`config.mk`:
```
export PLATFORM = asap7
export DESIGN_NAME = prod_div
export DESIGN_NICKNAME = d
export VERILOG_FILES = /design/src/rtl/prod_div_pkg.sv /design/src/rtl/prod_div_div_step.sv /design/src/rtl/prod_div.sv
export SDC_FILE = /design/constraint.sdc
export NUM_CORES = 1
export LEC_CHECK = 0
export ABC_AREA = 1
export BUFFER_PORTS_ARGS = -buffer_cell BUFx2_ASAP7_75t_R
export CAP_MARGIN = 0
export CORE_MARGIN = 0.75
export CORE_UTILIZATION = 25
export CORNER = BC
export CTS_CLUSTER_DIAMETER = 5
export DETAILED_ROUTE_END_ITERATION = 12
export HOLD_SLACK_MARGIN = 6.0
export PLACE_DENSITY_LB_ADDON = 0.1
export SYNTH_ARGS = -nofsm -noshare
export SYNTH_HDL_FRONTEND = slang
export SYNTH_SLANG_ARGS = --single-unit
```
`constraint.sdc`:
```
# times in ps, capacitances in fF
create_clock -name clk -period 540 [get_ports clk]
set_input_delay 162 -clock clk [delete_from_list [all_inputs] [get_ports clk]]
set_output_delay 162 -clock clk [all_outputs]
set_load 1 [all_outputs]
```
`src/rtl/prod_div_pkg.sv`:
```
// prod_div_pkg: shared sequencer state encodings and default widths for the product divider.
`ifndef PROD_DIV_DEFS
`define PROD_DIV_DEFS
`define PD_ST_IDLE 2'd0
`define PD_ST_PREP 2'd1
`define PD_ST_DIV  2'd2
`define PD_ST_FIX  2'd3
`define PD_WN      32
`define PD_WD      16
`endif

package prod_div_pkg;
  localparam int WN_DEF = `PD_WN;
  localparam int WD_DEF = `PD_WD;
  typedef enum logic [1:0] {
    IDLE = `PD_ST_IDLE,
    PREP = `PD_ST_PREP,
    DIV  = `PD_ST_DIV,
    FIX  = `PD_ST_FIX
  } state_t;
endpackage

```
`src/rtl/prod_div_div_step.sv`:
```
// div_step: one combinational restoring-division iteration.
module div_step #(
  parameter int WD = 16
) (
  input  logic [WD:0] rem_i,
  input  logic        bit_i,
  input  logic [WD:0] dvs_i,
  output logic [WD:0] rem_o,
  output logic        q_o
);
  logic [WD+1:0] sh;
  logic [WD:0]   diff;
  always_comb begin
    sh    = {rem_i, bit_i};
    q_o   = sh >= {1'b0, dvs_i};
    diff  = sh[WD:0] - dvs_i;
    rem_o = q_o ? diff : sh[WD:0];
  end
endmodule

```
`src/rtl/prod_div.sv`:
```
// prod_div: sequential signed restoring divider of the (x+y)(x-y) product by a 16-bit divisor.
module prod_div
  import prod_div_pkg::*;
#(
  parameter int WN = WN_DEF,
  parameter int WD = WD_DEF
) (
  input  logic          clk,
  input  logic          rst,
  input  logic          start,
  input  logic [WN-1:0] dividend,
  input  logic [WD-1:0] divisor,
  output logic [WN-1:0] quotient,
  output logic [WD-1:0] remainder,
  output logic          busy,
  output logic          done,
  output logic          dz,
  output logic          ovf
);
  localparam int CW = $clog2(WN + 1);
  state_t        state_q, state_d;
  logic [WN-1:0] a_q, a_d;
  logic [WD-1:0] b_q, b_d;
  logic [WN-1:0] dvd_q, dvd_d;
  logic [WD:0]   dvs_q, dvs_d;
  logic [WD:0]   rem_q, rem_d;
  logic [CW-1:0] cnt_q, cnt_d;
  logic [WN-1:0] quotient_q, quotient_d;
  logic [WD-1:0] remainder_q, remainder_d;
  logic          done_q, done_d;
  logic          dz_q, dz_d;
  logic          ovf_q, ovf_d;
  logic [WN-1:0] a_mag;
  logic [WD:0]   b_x, b_mag;
  logic [WD:0]   step_rem;
  logic          step_q;
  logic          neg_q;
  logic          ovf_case;
  div_step #(.WD(WD)) u_step (
    .rem_i (rem_q),
    .bit_i (dvd_q[WN-1]),
    .dvs_i (dvs_q),
    .rem_o (step_rem),
    .q_o   (step_q)
  );
  // magnitudes are unsigned, so the most negative operands map cleanly onto their MSB
  always_comb begin
    a_mag    = a_q[WN-1] ? -a_q : a_q;
    b_x      = {b_q[WD-1], b_q};
    b_mag    = b_x[WD] ? -b_x : b_x;
    neg_q    = a_q[WN-1] ^ b_q[WD-1];
    ovf_case = (a_q == {1'b1, {(WN-1){1'b0}}}) && (b_q == '1);
  end
  always_comb begin
    state_d     = state_q;
    a_d         = a_q;
    b_d         = b_q;
    dvd_d       = dvd_q;
    dvs_d       = dvs_q;
    rem_d       = rem_q;
    cnt_d       = cnt_q;
    quotient_d  = quotient_q;
    remainder_d = remainder_q;
    done_d      = 1'b0;
    dz_d        = dz_q;
    ovf_d       = ovf_q;
    case (state_q)
      IDLE: begin
        if (start) begin
          a_d     = dividend;
          b_d     = divisor;
          state_d = PREP;
        end
      end
      PREP: begin
        if (b_q == '0) begin
          quotient_d  = '1;
          remainder_d = '0;
          dz_d        = 1'b1;
          ovf_d       = 1'b0;
          done_d      = 1'b1;
          state_d     = IDLE;
        end else begin
          dvd_d   = a_mag;
          dvs_d   = b_mag;
          rem_d   = '0;
          cnt_d   = CW'(WN);
          state_d = DIV;
        end
      end
      DIV: begin
        dvd_d   = {dvd_q[WN-2:0], step_q};
        rem_d   = step_rem;
        cnt_d   = cnt_q - CW'(1);
        state_d = (cnt_q == CW'(1)) ? FIX : DIV;
      end
      FIX: begin
        // the partial remainder stays below |divisor| <= 2^15, so its low WD bits are exact
        quotient_d  = neg_q ? -dvd_q : dvd_q;
        remainder_d = a_q[WN-1] ? -rem_q[WD-1:0] : rem_q[WD-1:0];
        done_d      = 1'b1;
        dz_d        = 1'b0;
        ovf_d       = ovf_case;
        state_d     = IDLE;
      end
      default: state_d = IDLE;
    endcase
  end
  always_ff @(posedge clk or posedge rst) begin
    if (rst) begin
      state_q     <= IDLE;
      a_q         <= '0;
      b_q         <= '0;
      dvd_q       <= '0;
      dvs_q       <= '0;
      rem_q       <= '0;
      cnt_q       <= '0;
      quotient_q  <= '0;
      remainder_q <= '0;
      done_q      <= 1'b0;
      dz_q        <= 1'b0;
      ovf_q       <= 1'b0;
    end else begin
      state_q     <= state_d;
      a_q         <= a_d;
      b_q         <= b_d;
      dvd_q       <= dvd_d;
      dvs_q       <= dvs_d;
      rem_q       <= rem_d;
      cnt_q       <= cnt_d;
      quotient_q  <= quotient_d;
      remainder_q <= remainder_d;
      done_q      <= done_d;
      dz_q        <= dz_d;
      ovf_q       <= ovf_d;
    end
  end
  assign quotient  = quotient_q;
  assign remainder = remainder_q;
  assign busy      = state_q != IDLE;
  assign done      = done_q;
  assign dz        = dz_q;
  assign ovf       = ovf_q;
endmodule
```
==> impl_metrics.yaml, run 1 <==
drt:
  remaining_drc_errors: 0
  first_pass_iters: 3
  wl_per_cell_um: 2.370
  num_vias: 11870
  ant_nets: 0
  drt_iter0_markers: 179
  wirelength_mm: 4.330
  via_per_inst: 6.495
min_path:
  hold_class: "flip-flop to flip-flop"
  min_from: "remainder[14]"
  holdPathStages: 1
  min_to: "remainder[14]"
timing:
  setup_viol: 0
  period_needed_ps: 372.8
  rsz0062_at_grt: "no"
  skew_ps: 7.262
  post-route-period-util_pct: 69.04
  slew_violations: 0
  max_freq_ghz: 2.682
  hold_violations: 0
  worst_pin_slew_ps: 223.2
  tns_ps: 0
  slew_headroom_pct: 30.26
layout:
  final_core_util_pct: 28.83
  syn_to_final_growth_pct: 13.68
  drive_above_1_share_pct: 22.22
  n_antenna_cell: 0
  fin_nets: 1623
synth:
  synth.distinct_cells: 44
  yosysTopAreaCell: "DFFASRHQNx1"
  avgSynthCellArea_um2: 0.1314
  synth.top_cell.area_share_pct: 37.10
  yosysSeqAreaShare_pct: 37.10
  synthTopCellsByArea: "DFFASRHQNx1, OAI21x1, NOR2x1"
  ys_warn_count: 1
  netlist_area_um2: 175.7
  synthCells: 1337
  ys_seq_elements: 172
floorplan:
  die_width_um: 28.01
  die_area_um2: 784.7
  initial_core_util_pct: 25.36
  floorplan.io_pins: 103
  die_y_um: 28.01
  rows: 97
  coreArea_um2: 693.0
clock_network:
  cts_hold_buf: 0
  htree_levels: 4
  root_buffer: "BUFx8"
  cts_setup_buffers: 0
  tritoncts: "built"
  cts-resized-gates: 0
  insertion_delay_ps: 64
  cts_buffers: 17
  cts_buffer_depth: 2
  path_clk_slew_ps: 12
  cts_num_sinks: 172
global_route:
  grt_max_degree: 58
  m4_usage_pct: 1.925
  grt_overflow: 0
  grt.total_usage_pct: 6.780
  grt_busiest_layer: "M2"
  grt_use_m3_pct: 11.28
  use_m2_pct: 18.90
  grt_first_pass_wirelength_mm: 6.516
  grt_pass1_vias: 10690
worst_setup_path:
  crit_slowest_cell: "INVx1"
  reg2reg_to: "quotient[14]"
  reg2reg_slack_ps: 167
  arrival_ps: 418
  worstPathCellList: "AND4x2, NAND3x1, NOR3x2, NAND3x2, OAI21x1, NAND2x1, INVx1, OA21x2"
  setup.worst_path.start_class: "flip-flop"
  cp_max_fo: 21
  max_stage_delay_ps: 79
  path_class: "flip-flop to flip-flop"
  cp.required_ps: 586
  cp-end-kind: "flip-flop"
  rr_worst_depth: 8
  reg2reg_from: "b_q[0]"
power_and_ir_drop:
  vdd_drop_max_mv: 5.143
  power.density_nw_per_um2: 21970
  finalPower_w: 0.004388
  leakage_nw: 101.5
placement:
  post-dp-hpwl_mm: 3.264
  place.gp.congestion: 0.5354
  io_buffers: 102
job:
  drv_cap: 0
run_status:
  status: "finished, final reports clean"
-- cell families after synthesis --
group / synth area share, %
AOI/OAI and AO/OA: 23.66
xor gates and xnor gates: 6.231
adders and majority gates: 0.3402
buffers and inverters: 8.429
DFF: 37.10
other: 0.02489
and+or+nand+nor: 24.21
-- worst max path at each step --
stage	start	endpoint	slack, ps	depth (start not counted)
5_1_grt	b_q[0]	quotient[14]	152	8
4_1_cts	b_q[0]	quotient[14]	166	8
3_3_place_gp	b_q[0]	quotient[14]	175	8
2_1_floorplan	rst	a_q[0]	54	1
6_report	b_q[0]	quotient[14]	167	8
3_5_place_dp	b_q[0]	quotient[14]	172	8
-- cell usage after synthesis, drive strengths merged --
| cell | instances |
|---|---|
| NOR2 | 140 |
| AO22 | 2 |
| AND5 | 1 |
| OAI21 | 104 |
| XNOR2 | 23 |
| MAJ | 3 |
| XOR2 | 45 |
| AOI22 | 19 |
| OA211 | 2 |
| OR2 | 4 |
| NAND2 | 130 |
| INV | 189 |
| AO21 | 119 |
| OR5 | 2 |
| NOR3 | 10 |
| OR4 | 11 |
| OA21 | 39 |
| BUF | 74 |
| NAND3 | 17 |
| AND3 | 59 |
| AND4 | 11 |
| AND2 | 62 |
| AO32 | 1 |
| FA | 1 |
| DFFASRHQN | 172 |
| OAI22 | 14 |
| AOI21 | 81 |
| TIEHI | 1 |
| AOI211 | 1 |
-- state kept, by name, indices dropped and copies added (netlist names) --
signal,count
a_q,32
dvd_q,32
quotient,32
rem_q,17
b_q,16
dvs_q,16
remainder,16
cnt_q,6
state_q,2
done,1
dz,1
ovf,1
-- final cells by class --
cell class / instances / area [µm²]
tie: 172 / 7.523
tap: 243 / 7.086
clock inverter: 8 / 0.6998
clock buffer: 24 / 6.226
multi-input combinational: 901 / 95.69
sequential: 172 / 65.20
inverter: 189 / 8.398
fill: 3330 / 493.2
timing repair buffer: 118 / 8.952
-- critical path, delay by kind of cell (launching register included) --
family / cells / cell delay (ps)
compound gates: 2 / 92
buf+inv: 1 / 79
flops: 1 / 56
simple gates: 5 / 105
-- power breakdown --
part / internal (W) / switching, W
Sequential: 0.000783 / 0.000340
Combinational: 0.00122 / 0.00149
Clock: 0.000332 / 0.000221
-- routing by layer --
metal | vias up | routed length (µm)
M1 | 4610 | -
M2 | 6855 | 2244
M3 | 355 | 1802
M4 | 47 | 214
M5 | 0 | 68
M6 | 0 | 0
M7 | - | 0
-- stage by stage --
step	area [µm²]	cells	hold slack, ps	worst slack, ps
6_report	199.8	1827	38.09	167.2
5_1_grt	199.8	1827	39.18	151.8
4_1_cts	199.8	1827	38.36	165.7
3_5_place_dp	192.9	1795	38.13	172.0
3_3_place_gp	192.9	1795	37.94	174.9
2_1_floorplan	183.2	1508	36.18	54.26
-- cell usage in the layout (no fill, tap or decap), types with 45 or more instances in the layout --
master / synthesis / final
INVx1: 183 / 182
DFFASRHQNx1: 172 / 172
XOR2x2: 45 / 45
AND3x1: 59 / 58
BUFx2: 54 / 105
AO21x1: 118 / 118
TIEHIx1: 1 / 172
AND2x2: 62 / 62
NAND2x1: 123 / 123
AOI21x1: 81 / 81
NOR2x1: 134 / 134
OAI21x1: 104 / 104
Note: power is estimated with default switching activity, not from simulation.
==> run 2, diff against run 1 <==
Clock period 540 ps to 320 ps, I/O delays scaled along.
==> run 2 against run 1 <==
  * Worst setup slack got worse by 150 ps
  * Highest routed layer unchanged
  * Clock power is 71% higher
  * Utilization up 0.45 points
  * Sequential share of layout area shrank 0.50 points
==> impl_metrics.yaml, run 2 (synthesis gave the netlist of run 1 again) <==
run_status:
  status: "finished, final reports clean"
power_and_ir_drop:
  finalPower_w: 0.007488
  power.density_nw_per_um2: 36910
  vdd_drop_max_mv: 10.00
  switchingPower_w: 0.003509
  pwr-share-clk_pct: 12.7
  leakage_nw: 104.6
  p_sw_share_pct: 46.86
  p_seq_share_pct: 24.7
  p_int_w: 0.003979
  p_comb_share_pct: 62.7
layout:
  n_antenna_cell: 0
  fillers: 3412
  final_common_cell: "INVx1"
  multi_input_area_um2: 95.69
  ff_latch_area_um2: 65.20
  syn_to_final_growth_pct: 15.45
  mostFrequentLayoutCells: "INVx1, DFFASRHQNx1, TIEHIx1"
  drive_above_1_share_pct: 23.43
  fin_nets: 1649
  stdcell_area_um2: 202.9
drt:
  remaining_drc_errors: 0
  wirelength_mm: 4.338
  drt_iter0_markers: 201
  via_per_inst: 6.444
  wl_per_cell_um: 2.342
  first_pass_iters: 3
  ant_nets: 0
  num_vias: 11940
global_route:
  grt_overflow: 0
  grt_first_pass_wirelength_mm: 6.569
  grt_pass1_vias: 10740
  grt.total_usage_pct: 6.811
  grt_max_degree: 48
clock_network:
  cts_hold_buf: 0
  insertion_delay_ps: 64
  cts_buffers: 17
  htree_levels: 4
  root_buffer: "BUFx8"
  cts_buffer_depth: 2
  cts-resized-gates: 0
  cts_num_sinks: 172
  path_clk_slew_ps: 11
  tritoncts: "built"
  cts_setup_buffers: 0
timing:
  max_freq_ghz: 3.267
  rsz0062_at_grt: "no"
  worst_pin_slew_ps: 106.8
  hold_violations: 0
  period_needed_ps: 306.1
  post-route-period-util_pct: 95.65
  setup_viol: 0
  tns_ps: 0
  slew_headroom_pct: 66.62
  skew_ps: 6.419
  slew_violations: 0
floorplan:
  initial_core_util_pct: 25.36
  coreArea_um2: 693.0
  die_width_um: 28.01
  die_area_um2: 784.7
  rows: 97
  floorplan.io_pins: 103
  die_y_um: 28.01
worst_setup_path:
  arrival_ps: 210
  cp_max_fo: 25
  path_class: "flip-flop to output port"
  setup.worst_path.start_class: "flip-flop"
  cp.required_ps: 224
  cp-end-kind: "output port"
job:
  drv_cap: 0
min_path:
  hold_class: "flip-flop to flip-flop"
placement:
  place_area_um2: 195.6
  post-dp-hpwl_mm: 3.347
  place.gp.congestion: 0.5358
  io_buffers: 102
run 2: final cells by class:
type / instances / area share [%]
clock buffers: 21 / 2.990
clock inverters: 10 / 0.5749
flip-flops and latches: 172 / 32.14
repair buffers: 144 / 5.792
inverters: 189 / 4.139
well taps: 243 / 3.493
tie cells: 172 / 3.708
multi-input cells: 901 / 47.16
run 2: critical path, cell delays in order (launching register included):
cell         delay (ps)
DFFASRHQNx1          67
BUFx6f               30
AND2x2               20
INVx1                10
BUFx2                15
run 2: path summary, 6_finish.rpt:
kind                          startpoint       endpoint  slack [ps]  depth (start not counted)
min                        remainder[15]  remainder[15]          38                          1
min reg2reg                remainder[15]  remainder[15]          38                          1
min in group asynchronous            rst      rem_q[11]          47                          2
max                           state_q[0]           busy          14                          4
max reg2reg                       b_q[3]      dvs_q[14]          38                         10
max in group asynchronous            rst        a_q[13]         192                          3
run 2: per-stage QoR:
step	hold WS, ps	setup WS [ps]	util (%)	cells
floorplan	36.18	59.87	-	1508
global placement	37.87	49.58	28.23	1821
detailed placement	38.11	46.20	28.23	1821
CTS	38.32	6.702	29.28	1852
global route	38.36	0.9479	29.28	1852
finish	37.76	13.92	29.28	1852
run 2: per-layer routing:
metal | routed length [µm] | track usage [%] | part of all wire [%]
M3 | 1774 | 11.12 | 41
M5 | 80 | 1.609 | 1.8
M2 | 2294 | 19.35 | 53
M4 | 189 | 1.652 | 4.4
M6 | 0 | 0 | 0
M7 | 0 | 0 | 0
run 2: power groups by stage:
stage | combinational (W) | clock (W) | sequential, W
global route | 0.00496 | 0.00100 | 0.00189
finish | 0.00469 | 0.000948 | 0.00185
global placement | 0.00472 | 0 | 0.00188
detailed placement | 0.00474 | 0 | 0.00187
CTS | 0.00474 | 0.000972 | 0.00186
floorplan | 0.00430 | 0 | 0.00170
==> run 3, diff against run 2 <==
Settings changed: PLACE_DENSITY set to 0.51, PLACE_DENSITY_LB_ADDON 0.1 to not set.
==> run 3 against run 2 <==
  * Register-to-register slack got worse by 2 ps
  * Utilization barely moved
  * Wire length is 6.7% lower
  * Hold slack got worse by 0.20 ps
  * Count of clock-buffer cells in the layout increased by 2
  * Die area is the same
  * Global-route usage shrank 0.40 points
  * Critical path depth unchanged
==> impl_metrics.yaml, run 3 (synthesis gave the netlist of run 1 again) <==
layout:
  ff_latch_area_um2: 65.20
  fillers: 3292
  multi_input_area_um2: 95.69
  mostFrequentLayoutCells: "INVx1, DFFASRHQNx1, TIEHIx1"
  final_common_cell: "INVx1"
  syn_to_final_growth_pct: 15.46
  stdcell_area_um2: 202.9
  drive_above_1_share_pct: 23.43
  n_antenna_cell: 0
  fin_nets: 1648
floorplan:
  die_y_um: 28.01
  rows: 97
  die_width_um: 28.01
  coreArea_um2: 693.0
  floorplan.io_pins: 103
  initial_core_util_pct: 25.36
  die_area_um2: 784.7
power_and_ir_drop:
  power.density_nw_per_um2: 36760
  leakage_nw: 104.3
  vdd_drop_max_mv: 9.603
clock_network:
  cts_setup_buffers: 0
  htree_levels: 4
  tritoncts: "built"
  root_buffer: "BUFx8"
  cts_buffer_depth: 2
  cts_buffers: 17
  cts_num_sinks: 172
  cts-resized-gates: 0
  insertion_delay_ps: 63
  path_clk_slew_ps: 12
  cts_hold_buf: 0
global_route:
  grt_max_degree: 40
  grt_first_pass_wirelength_mm: 6.271
  grt_pass1_vias: 10850
  grt_overflow: 0
  grt.total_usage_pct: 6.408
placement:
  place.gp.congestion: 0.5464
  post-dp-hpwl_mm: 3.196
  io_buffers: 102
  place_area_um2: 195.5
  place_ws_ps: 48.59
worst_setup_path:
  cp-endpoint: "busy"
  reg2reg_from: "b_q[3]"
  reg2reg_slack_ps: 35
  setup.worst_path.start_class: "flip-flop"
  cp-startpoint: "state_q[0]"
  cp-end-kind: "output port"
  path_class: "flip-flop to output port"
  reg2reg_to: "quotient[21]"
  cp.required_ps: 224
  cp_max_fo: 26
  arrival_ps: 205
  rr_worst_depth: 9
run_status:
  status: "finished, final reports clean"
job:
  drv_cap: 0
drt:
  wl_per_cell_um: 2.185
  first_pass_iters: 4
  remaining_drc_errors: 0
  ant_nets: 0
  via_per_inst: 6.417
  wirelength_mm: 4.047
  num_vias: 11880
  drt_iter0_markers: 266
timing:
  post-route-period-util_pct: 93.96
  skew_ps: 6.450
  setup_viol: 0
  worst_pin_slew_ps: 165.9
  period_needed_ps: 300.7
  setup_slack_ps: 19.33
  slew_violations: 0
  tns_ps: 0
  rsz0062_at_grt: "no"
  max_freq_ghz: 3.326
  hold_violations: 0
  slew_headroom_pct: 48.15
min_path:
  hold_class: "flip-flop to flip-flop"
run 3: critical path: stages (launching register included):
cell and delay (ps):
DFFASRHQNx1 64, BUFx6f 29, AND2x2 20, INVx1 9
BUFx2 15
run 3: area by class of cell:
type	count	area share (%)
tie	172	3.708
clock buffer	23	3.111
tap	243	3.492
clock inverter	9	0.5389
sequential	172	32.13
inverter	189	4.139
multi-input combinational	901	47.16
timing repair buffer	143	5.720
run 3: metrics by stage:
step | hold WS, ps | std cells | total power, W | utilization (%)
2_1_floorplan | 36.18 | 1508 | 0.006002 | -
3_3_place_gp | 37.83 | 1820 | 0.006523 | 28.21
3_5_place_dp | 37.74 | 1820 | 0.006545 | 28.21
4_1_cts | 37.96 | 1852 | 0.007509 | 29.28
5_1_grt | 39.25 | 1852 | 0.007791 | 29.28
6_report | 37.56 | 1852 | 0.007460 | 29.28
run 3: per-layer routing:
layer | wire (µm) | track usage, % | part of all wire (%)
M2 | 1913 | 16.66 | 47
M4 | 281 | 2.412 | 6.9
M3 | 1781 | 11.20 | 44
M5 | 70 | 1.336 | 1.7
M7 | 0 | 0 | 0
M6 | 0 | 0 | 0
run 3: report_power, final:
| group | internal, W | total, W | switching (W) | leakage [nW] |
|---|---|---|---|---|
| Combinational | 0.00209 | 0.00465 | 0.00256 | 77.6 |
| Sequential | 0.00132 | 0.00185 | 0.000533 | 19.8 |
| Clock | 0.000578 | 0.000954 | 0.000376 | 6.95 |
| Total | 0.00399 | 0.00746 | 0.00347 | 104 |
run 3: worst min path at each step:
stage / endpoint / cells after the start / from
after global placement: remainder[3] / 1 / remainder[3]
final: remainder[10] / 1 / remainder[10]
after floorplan: remainder[13] / 1 / remainder[13]
after detailed placement: remainder[10] / 1 / remainder[10]
after global routing: remainder[10] / 1 / remainder[10]
after CTS: remainder[10] / 1 / remainder[10]
